[src/rtl/async_fifo_wptr_ctrl.sv]
// Write-domain pointer and flag controller for a dual-clock FIFO.
// Keeps the binary and Gray write pointers and gates write requests.
// Computes full, almost-full, occupancy and sticky overflow from the read
// pointer, which has already been synchronised into this clock domain.
module async_fifo_wptr_ctrl #(
  parameter int PTR_WIDTH    = 3,
  parameter int AFULL_THRESH = 6
) (
  input  logic                 clk,
  input  logic                 rst_n,
  input  logic                 wr_en,
  input  logic [PTR_WIDTH:0]   rq2_rptr,
  input  logic                 clr_overflow,
  output logic                 wr_accept,
  output logic [PTR_WIDTH-1:0] waddr,
  output logic [PTR_WIDTH:0]   wptr,
  output logic                 wfull,
  output logic                 walmost_full,
  output logic [PTR_WIDTH:0]   wcount,
  output logic                 overflow
);

  localparam int PW = PTR_WIDTH + 1;
  localparam logic [PTR_WIDTH:0] AFULL_W = PW'(AFULL_THRESH);

  logic [PTR_WIDTH:0] wbin_q, wbin_d;
  logic [PTR_WIDTH:0] wptr_q, wptr_d;
  logic [PTR_WIDTH:0] wcount_q, wcount_d;
  logic               wfull_q, wfull_d;
  logic               walmost_full_q, walmost_full_d;
  logic               overflow_q, overflow_d;
  logic [PTR_WIDTH:0] rbin;
  logic [PTR_WIDTH:0] full_cmp;

  // Gray-to-binary of the synchronised read pointer: prefix XOR from the MSB.
  assign rbin[PTR_WIDTH] = rq2_rptr[PTR_WIDTH];
  genvar gi;
  generate
    for (gi = 0; gi < PTR_WIDTH; gi++) begin : g_rbin
      assign rbin[gi] = ^rq2_rptr[PTR_WIDTH:gi];
    end
  endgenerate

  // Accept decision depends only on the registered full flag.
  assign wr_accept = wr_en & ~wfull_q;

  // Next pointers, flags and occupancy; the read pointer only reaches outputs through flops.
  always_comb begin
    wbin_d         = wbin_q + {{PTR_WIDTH{1'b0}}, wr_accept};
    wptr_d         = wbin_d ^ (wbin_d >> 1);
    // Full when the next write pointer equals the read pointer with its top two Gray bits inverted.
    full_cmp       = {~rq2_rptr[PTR_WIDTH:PTR_WIDTH-1], rq2_rptr[PTR_WIDTH-2:0]};
    wfull_d        = (wptr_d == full_cmp);
    wcount_d       = wbin_d - rbin;
    walmost_full_d = (wcount_d >= AFULL_W);
    // A new overflow event takes priority over a clear in the same cycle.
    overflow_d     = (overflow_q & ~clr_overflow) | (wr_en & wfull_q);
  end

  // State registers with asynchronous assertion of the active-low reset.
  always_ff @(posedge clk or negedge rst_n) begin
    if (!rst_n) begin
      wbin_q         <= '0;
      wptr_q         <= '0;
      wcount_q       <= '0;
      wfull_q        <= 1'b0;
      walmost_full_q <= 1'b0;
      overflow_q     <= 1'b0;
    end else begin
      wbin_q         <= wbin_d;
      wptr_q         <= wptr_d;
      wcount_q       <= wcount_d;
      wfull_q        <= wfull_d;
      walmost_full_q <= walmost_full_d;
      overflow_q     <= overflow_d;
    end
  end

  assign waddr        = wbin_q[PTR_WIDTH-1:0];
  assign wptr         = wptr_q;
  assign wfull        = wfull_q;
  assign walmost_full = walmost_full_q;
  assign wcount       = wcount_q;
  assign overflow     = overflow_q;

endmodule
[config.mk]
export PLATFORM = asap7
export DESIGN_NAME = async_fifo_wptr_ctrl
export DESIGN_NICKNAME = d
export VERILOG_FILES = /design/src/rtl/async_fifo_wptr_ctrl.sv
export SDC_FILE = /design/constraint.sdc
export NUM_CORES = 1
export LEC_CHECK = 0
export ABC_AREA = 1
export BUFFER_PORTS_ARGS = -buffer_cell BUFx4_ASAP7_75t_R
export CORE_MARGIN = 1
export CORE_UTILIZATION = 40
export CORNER = BC
export DETAILED_ROUTE_END_ITERATION = 10
export SLEW_MARGIN = 10
export SYNTH_ARGS = -nofsm -noshare
export SYNTH_HDL_FRONTEND = slang
export SYNTH_SLANG_ARGS = --single-unit
[constraint.sdc]
# times in ps, capacitances in fF
create_clock -name clk -period 330 [get_ports clk]
set_clock_uncertainty 15 [all_clocks]
set_input_delay 66 -clock clk [delete_from_list [all_inputs] [get_ports clk]]
set_output_delay 66 -clock clk [all_outputs]
set_load 0.5 [all_outputs]
==> flow_summary.ini, run 1 <==
[placement]
post-place-ws_ps = 29.5
gp_congestion = 0.465
dp_cells = 179
io_buffers = 22
hpwlAfterDp_microns = 193

[detailed_routing]
routed_wl_microns = 212
dr.pass1.iters = 2
postRouteAntennaNets = 0
m2_length_microns = 80
wl_m4_microns = 17
routed_via_density = 4.69
wl_per_cell_microns = 1.16
drt_iter0_markers = 10
m3_length_microns = 106
drc = 0
via_count = 854

[grt]
grt_max_degree = 15
grt-ovfl-total = 0
grt_pass1_vias = 891
grt_first_pass_wirelength_microns = 371
grt_usage_pct = 4.79

[finish]
synthToLayoutAreaGrowth_pct = 28.2
num-fill-cells = 194
antenna_cells = 0
nNetsFinal = 152
mostFrequentLayoutCell = INVx1
layout_common_cells = INVx1, BUFx4, DFFASRHQNx1, TIEHIx1, NAND2x1
layout-drive-gt1-share_pct = 27.9
fin_cells = 182

[floorplanning]
die_area_sq_um = 62.3
fp.dieW_microns = 7.89
coreArea_sq_um = 33.1
pin_count = 23
rows = 21
dieHeight_microns = 7.89
start_util_pct = 42.0

[cts]
clkLatencyLatePin_ps = 30
root_buffer = BUFx2
post-cts-setup-buffers = 0
cts_tree = done
clkTransAtPathRegs_ps = 17
clock_sinks = 14
numCtsBuffers = 3
cts_max_path_buffers = 2
htreeDepth = 1
hold_buffers = 0
postCtsResizedCells = 0

[sta]
finalSetupTns_ps = 0
slew_viol_final = 0
hold_violations = 0
setup_viol = 0
fin_crit_ps = 269
layout_worst_path_cycle_share_pct = 81.4
tightest_slew_ps = 59.6
rsz0062_at_grt = no
final.setup.worst_slack_ps = 61.4
slew_headroom_pct = 81.4
clock.fmax_mhz = 3720

[critical_path]
critical_path.endpoint_type = register
required_ps = 341
cp-start-kind = input port
critical_path_class = input port to register
cp_max_fo = 4
crit_arrival_ps = 279

[logic_synthesis]
synth_area_sq_um = 13.9
synth-seq-cells = 14
ys_seq_area_share_pct = 38.2
postSynthAreaPerCell_sq_um = 0.131
synth-main-ff-cell = DFFASRHQNx1
ys_async_sr_fraction_pct = 100
yosysWarnings = 1
ys_types = 22
netlist_instances = 106

[job]
maxCapViolCount = 0

[power_and_ir_drop]
power.leakage_nw = 8.75
ir_drop_uv = 9270
power.density_mw_per_mm2 = 24400

[status]
status = complete, no violations

[hold_path]
hold_path_class = input port to async pin
-- registers in the layout (all words and copies together) (netlist names) --
register	cells
wbin_q	4
wcount	4
wptr	3
overflow	1
walmost_full	1
wfull	1
-- Yosys cell counts, types with 2 or more instances --
cell,instances,area share (%)
BUFx3,3,1.9
OAI21x1,10,8.4
NAND2x2,2,2.1
NAND2x1,13,8.2
DFFASRHQNx1,14,38
FAx1,2,2.9
NAND3x1,3,3.5
INVx2,2,0.84
INVx1,25,7.9
XOR2x2,3,3.5
AOI21x1,7,5.9
NOR2x1,10,6.3
AND2x2,3,1.9
-- cell families after synthesis --
kind of cell,Yosys count,share of synthesized area (%)
AND/OR/NAND/NOR,34,26.2
buffers and inverters,32,11.6
AO/OA/AOI/OAI,19,15.9
flip-flops,14,38.2
XOR/XNOR,4,4.72
adder cells (fa/ha/maj),2,2.94
other,1,0.315
-- worst max-delay path: stages --
cell and delay (ps):
BUFx4 19, XOR2x2 30, XOR2x1 19, XOR2x2 28, OA21x2 18, FAx1 13
INVx1 12, FAx1 43, NAND2x1 20, OAI21x1 10
-- final cells by class --
cell class	instances	area, sq um	area share (%)
inverter	28	1.28	7.20
sequential	14	5.31	29.8
timing repair buffer	22	2.25	12.6
multi-input combinational	59	6.93	38.9
clock buffer	3	0.219	1.23
tie	14	0.612	3.44
tap	42	1.22	6.87
-- where the power goes --
group          switching [W]  leakage (nW)   total, W  internal [W]
registers          0.0000308          1.64   0.000139      0.000109
logic               0.000143          6.97   0.000265      0.000121
clock network      0.0000188         0.130  0.0000312     0.0000123
total               0.000193          8.75   0.000435      0.000242
-- routing by layer --
layer	up-vias	part of all wire (%)	track usage, %
M3	31	50	10.0
M5	0	3.8	2.23
M2	455	38	9.60
M4	10	8.0	1.67
M7	-	0	0
M1	358	-	-
M6	0	0	0
-- through the flow --
step | util [%] | area, sq um | hold slack, ps | total power [W]
6_report | 53.9 | 17.8 | 20.4 | 0.000435
5_1_grt | 53.9 | 17.8 | 19.1 | 0.000455
3_3_place_gp | 53.2 | 17.6 | 31.5 | 0.000407
4_1_cts | 53.9 | 17.8 | 20.1 | 0.000440
3_5_place_dp | 53.2 | 17.6 | 31.1 | 0.000410
2_1_floorplan | - | 14.5 | 30.1 | 0.000345
-- worst paths after layout --
path | slack (ps) | startpoint | cells after the start | endpoint
max | 61 | rq2_rptr[3] | 10 | walmost_full$_DFF_PN0_
max in group asynchronous | 267 | rst_n | 1 | wbin_q[1]$_DFF_PN0_
min reg2reg | 31 | overflow$_DFF_PN0_ | 2 | overflow$_DFF_PN0_
min | 20 | rst_n | 1 | wptr[2]$_DFF_PN0_
min in group clk | 31 | overflow$_DFF_PN0_ | 2 | overflow$_DFF_PN0_
max reg2reg | 73 | wbin_q[0]$_DFF_PN0_ | 9 | walmost_full$_DFF_PN0_
(Power assumes the default switching activity.)
==> inputs of run 2 (changes only) <==
clock period = 271 ps   (was 330 ps; I/O delays follow)
==> run 2 against run 1 <==
Against the previous run:
- combinational power is 29% higher
- global-route usage is 0.17 points higher
- clock power is 84% higher
- first-iteration DRC count is 90% higher
- clock-buffer cell count is 1 higher
- cell count is 5.5% higher
- final area is 5.4% higher
- utilization is 2.9 points higher
- critical path depth stayed put
- sequential cell count stayed put
- non-clock buffer count is 9 higher
- critical path type unchanged
- critical endpoint unchanged
- largest cell class unchanged
==> flow_summary.ini, run 2 (synthesis gave the netlist of run 1 again) <==
[cts]
hold_buffers = 0
clkLatencyLatePin_ps = 31
numCtsBuffers = 3
post-cts-setup-buffers = 0
postCtsResizedCells = 0
htreeDepth = 1
clock_sinks = 14
clkTransAtPathRegs_ps = 19
cts_max_path_buffers = 2
root_buffer = BUFx2
cts_tree = done

[sta]
hold-worst-slack_ps = 6.30
layout_worst_path_cycle_share_pct = 91.0
fin_crit_ps = 247
hold_violations = 0
rsz0062_at_grt = no
final.setup.worst_slack_ps = 24.4
slew_viol_final = 0
clock.fmax_mhz = 4060
tightest_slew_ps = 62.3
setup_viol = 0
slew_headroom_pct = 80.5

[grt]
grt_usage_pct = 4.96
grt_pass1_vias = 889
grt_first_pass_wirelength_microns = 382
grt-ovfl-total = 0
grt_max_degree = 15

[finish]
mostFrequentLayoutCell = INVx1
nNetsFinal = 161
num-fill-cells = 212
layout-drive-gt1-share_pct = 32.7
layout_common_cells = INVx1, BUFx4, DFFASRHQNx1, TIEHIx1, NAND2x1
synthToLayoutAreaGrowth_pct = 35.1
final_util_pct = 56.8
antenna_cells = 0
fin_cells = 192

[power_and_ir_drop]
intPower_w = 0.000328
p_seq_share_pct = 29.8
power.leakage_nw = 9.55
combPwrFrac_pct = 60.1
power_switching_share_pct = 42.4
p_switching_w = 0.000242
clock_power_share_pct = 10.1
power.density_mw_per_mm2 = 30300
ir_drop_uv = 13500

[floorplanning]
coreArea_sq_um = 33.1
fp.dieW_microns = 7.89
die_area_sq_um = 62.3
start_util_pct = 42.0
dieHeight_microns = 7.89
pin_count = 23
rows = 21

[detailed_routing]
drt_iter0_markers = 19
routed_via_density = 4.69
routed_wl_microns = 218
dr.pass1.iters = 2
postRouteAntennaNets = 0
via_count = 900
drc = 0
wl_per_cell_microns = 1.14

[critical_path]
cp_max_fo = 2
required_ps = 283
cp-start-kind = input port
cpMaxStageDelayCell = FAx1
critical_path.endpoint_type = register
critical_path_class = input port to register
path_cells = BUFx4, XOR2x2, XOR2x1, XOR2x2, OA21x2, FAx1, INVx1, FAx1, NAND2x1, OAI21x1
critPathBufInv = 2
crit_arrival_ps = 258
max_stage_delay_ps = 43
crit_family = XOR/XNOR gates

[hold_path]
hold_path_class = input port to async pin

[placement]
gp_congestion = 0.465
post-place-ws_ps = -9.93
io_buffers = 22
dp_cells = 188
hpwlAfterDp_microns = 194

[status]
status = complete, no violations

[job]
maxCapViolCount = 0
run 2: per-layer routing:
metal / GRT usage [%] / routed length [microns]
M7: 0 / 0
M6: 0 / 0
M5: 1.95 / 9
M4: 1.88 / 19
M3: 10.3 / 104
M2: 10.2 / 84
run 2: cell type report:
cell class	count	area (sq um)	share of cell area, %
clock buffers	4	0.394	2.10
multi-input cells	59	6.93	36.9
well taps	42	1.22	6.52
repair buffers	31	3.03	16.1
tie cells	14	0.612	3.26
inverters	28	1.28	6.83
flip-flops and latches	14	5.31	28.3
run 2: power groups by stage:
stage,sequential [W],clock [W],combinational [W]
after floorplan,0.000145,0,0.000276
after global placement,0.000172,0,0.000344
after detailed placement,0.000173,0,0.000348
after CTS,0.000170,0.0000584,0.000348
after global routing,0.000172,0.0000608,0.000361
final,0.000170,0.0000574,0.000343
run 2: final timing paths:
| path | depth (start not counted) | slack, ps | endpoint | start |
|---|---|---|---|---|
| max reg2reg | 9 | 26 | walmost_full$_DFF_PN0_ | wfull$_DFF_PN0_ |
| min in group clk | 2 | 27 | overflow$_DFF_PN0_ | wr_en |
| min reg2reg | 2 | 32 | overflow$_DFF_PN0_ | overflow$_DFF_PN0_ |
| max | 10 | 24 | walmost_full$_DFF_PN0_ | rq2_rptr[3] |
| min | 1 | 6 | wbin_q[1]$_DFF_PN0_ | rst_n |
| max in group asynchronous | 1 | 221 | wptr[1]$_DFF_PN0_ | rst_n |
run 2: per-stage QoR:
step | TNS (ps) | cell area [sq um] | total power (W)
final | 0 | 18.8 | 0.000570
after global placement | -5.52 | 18.4 | 0.000516
after CTS | 0 | 18.8 | 0.000577
after global routing | 0 | 18.8 | 0.000595
after detailed placement | -9.93 | 18.4 | 0.000520
after floorplan | 0 | 14.5 | 0.000421
==> inputs of run 3 (changes only) <==
ABC_AREA = default   (was 1)
PLACE_DENSITY = 0.66   (was default)
SLEW_MARGIN = 20   (was 10)
clock period = 200 ps   (was 271 ps; I/O delays follow)
==> run 3 against run 2 <==
Against the previous run:
- the flow now finishes with violations (negative setup slack)
- die area fell by 9.6%
- cell count decreased by 3.1%
- sequential share of layout area increased by 0.33 points
==> flow_summary.ini, run 3 <==
[logic_synthesis]
synth_area_sq_um = 12.1
synth.largest_area_cell = DFFASRHQNx1
synth_area_leaders = DFFASRHQNx1, XNOR2x2, INVx1, XNOR2x1, NOR2x1
postSynthAreaPerCell_sq_um = 0.143
synth-seq-cells = 14
ys_async_sr_fraction_pct = 100
synth-main-ff-cell = DFFASRHQNx1
synth_top_cell_area_share_pct = 43.8
netlist_instances = 85
synth_common_cells = INVx1, DFFASRHQNx1, XNOR2x2
yosysWarnings = 1
yosysMostFrequentCell = INVx1
ys_types = 24
ys_seq_area_share_pct = 43.8

[floorplanning]
fp.dieW_microns = 7.50
rows = 20
pin_count = 23
start_util_pct = 41.1
dieHeight_microns = 7.50
die_area_sq_um = 56.3
coreArea_sq_um = 29.5

[grt]
grt_first_pass_wirelength_microns = 342
grt_usage_pct = 4.61
grt_max_degree = 15
grt-ovfl-total = 0
grt_pass1_vias = 875

[cts]
htreeDepth = 1
cts_max_path_buffers = 2
numCtsBuffers = 3
cts_tree = done
clock_sinks = 14
clkLatencyLatePin_ps = 30
root_buffer = BUFx2
clkTransAtPathRegs_ps = 17

[critical_path]
path_cells = NAND2x2, BUFx6f, OA21x2, NOR2x1, INVx2, FAx1, INVx1, FAx1, XNOR2x1, XNOR2x2, XNOR2x2, AO21x1
critPathBufInv = 3
critical_path.endpoint_type = register
r2r_start = wfull$_DFF_PN0_
cp-start-kind = register
cpMaxStageDelayCell = DFFASRHQNx1
reg2reg_slack_ps = -74
crit_arrival_ps = 276
crit_family = XOR/XNOR gates
critical_path_class = register to register
cp_max_fo = 4
ff2ff_path_depth = 12
required_ps = 203
startpoint = wfull$_DFF_PN0_
reg2reg_to = walmost_full$_DFF_PN0_
max_stage_delay_ps = 50

[finish]
layout_common_cells = BUFx4, BUFx3, INVx1
layout-drive-gt1-share_pct = 49.3
final_cell_area_sq_um = 18.6
antenna_cells = 0
nNetsFinal = 158
fin_cells = 186
mostFrequentLayoutCell = BUFx4
synthToLayoutAreaGrowth_pct = 53.2

[sta]
finalSetupTns_ps = -151
slew_headroom_pct = 87.3
fin_crit_ps = 274
final.setup.worst_slack_ps = -73.7
tightest_slew_ps = 40.5
setup_viol = 4
slew_viol_final = 0
clock.fmax_mhz = 3650
hold_violations = 0
layout_worst_path_cycle_share_pct = 137
rsz0062_at_grt = yes

[placement]
dp_cells = 175
dpl-instance-area_sq_um = 17.5
gp_congestion = 0.458
hpwlAfterDp_microns = 169
io_buffers = 22
post-place-ws_ps = -101

[job]
maxCapViolCount = 0

[detailed_routing]
drt_iter0_markers = 9
dr.pass1.iters = 2
postRouteAntennaNets = 0
via_count = 857
routed_wl_microns = 192
routed_via_density = 4.61
drc = 0
wl_per_cell_microns = 1.03

[power_and_ir_drop]
power.leakage_nw = 10.8
ir_drop_uv = 19900
power.density_mw_per_mm2 = 45700

[hold_path]
hold_path_class = input port to async pin

[status]
status = complete, but fails checks
failed_checks = negative setup slack
==> run 3: cell types whose count changed in the layout (fill, tap and decap cells not counted), sizes merged, moves of 2 or more <==
cell	previous run	this run
AOI21	7	1
OR4	0	2
BUF	35	50
AND3	0	4
OAI21	10	2
NOR2	11	5
NAND2	15	4
AO21	0	2
XNOR2	0	11
NOR3	2	0
OR2	0	3
XOR2	4	2
INV	28	21
NAND3	3	0
==> run 3: how the worst max path moves through the flow <==
stage / end / cells past startpoint
after floorplan: walmost_full$_DFF_PN0_ / 11
after global placement: walmost_full$_DFF_PN0_ / 12
after detailed placement: walmost_full$_DFF_PN0_ / 12
after CTS: walmost_full$_DFF_PN0_ / 12
after global routing: walmost_full$_DFF_PN0_ / 12
final: walmost_full$_DFF_PN0_ / 12
==> run 3: layout make-up <==
| type | instances | area [sq um] |
|---|---|---|
| clock buffers | 3 | 0.219 |
| fillers | 164 | 10.9 |
| inverters | 21 | 0.933 |
| multi-input cells | 47 | 5.73 |
| flip-flops and latches | 14 | 5.31 |
| well taps | 40 | 1.17 |
| tie cells | 14 | 0.612 |
| repair buffers | 47 | 4.59 |
==> run 3: worst register-to-register path, stage delays in order (launching register included) <==
cell	delay (ps)
DFFASRHQNx1	50
NAND2x2	13
BUFx6f	15
OA21x2	19
NOR2x1	12
INVx2	8
FAx1	16
INVx1	13
FAx1	23
XNOR2x1	20
XNOR2x2	26
XNOR2x2	21
AO21x1	11
==> run 3: metrics by stage <==
stage / util [%] / hold slack [ps] / power, W
after floorplan: - / 8.10 / 0.000577
after global placement: 59.3 / 31.2 / 0.000755
after detailed placement: 59.3 / 31.4 / 0.000761
after CTS: 62.2 / 5.53 / 0.000837
after global routing: 63.0 / 4.34 / 0.000881
final: 63.0 / 5.25 / 0.000848
==> run 3: layer usage <==
layer	GRT usage [%]	wire length (microns)	up-vias
M1	-	-	352
M2	9.43	70	449
M3	9.24	93	46
M4	1.45	18	10
M5	2.52	8	0
M6	0	0	0
M7	0	0	-
==> run 3: where the power goes <==
group          leakage, nW  total [W]  switching [W]  internal, W
logic                 9.06   0.000572       0.000209     0.000363
clock network        0.130  0.0000497      0.0000294    0.0000203
registers             1.64   0.000226      0.0000332     0.000193
==> run 3: logic make-up after synthesis <==
logic type	count (synthesis)	synth area share (%)
AOI/OAI and AO/OA	9	8.66
xor gates and xnor gates	13	17.6
adders and majority gates	2	3.37
buffers and inverters	23	9.03
DFF	14	43.8
other	1	0.361
and+or+nand+nor	23	17.2
==> run 3: what timing repair did <==
action                                  CTS  global route
hold endpoints to repair                 14             0
setup buffers                             5             2
endpoints found under the setup margin    4             5
cloned                                    0             0
hold buffers                              1             0
pin swaps                                 3             1
resized for setup                         3             2
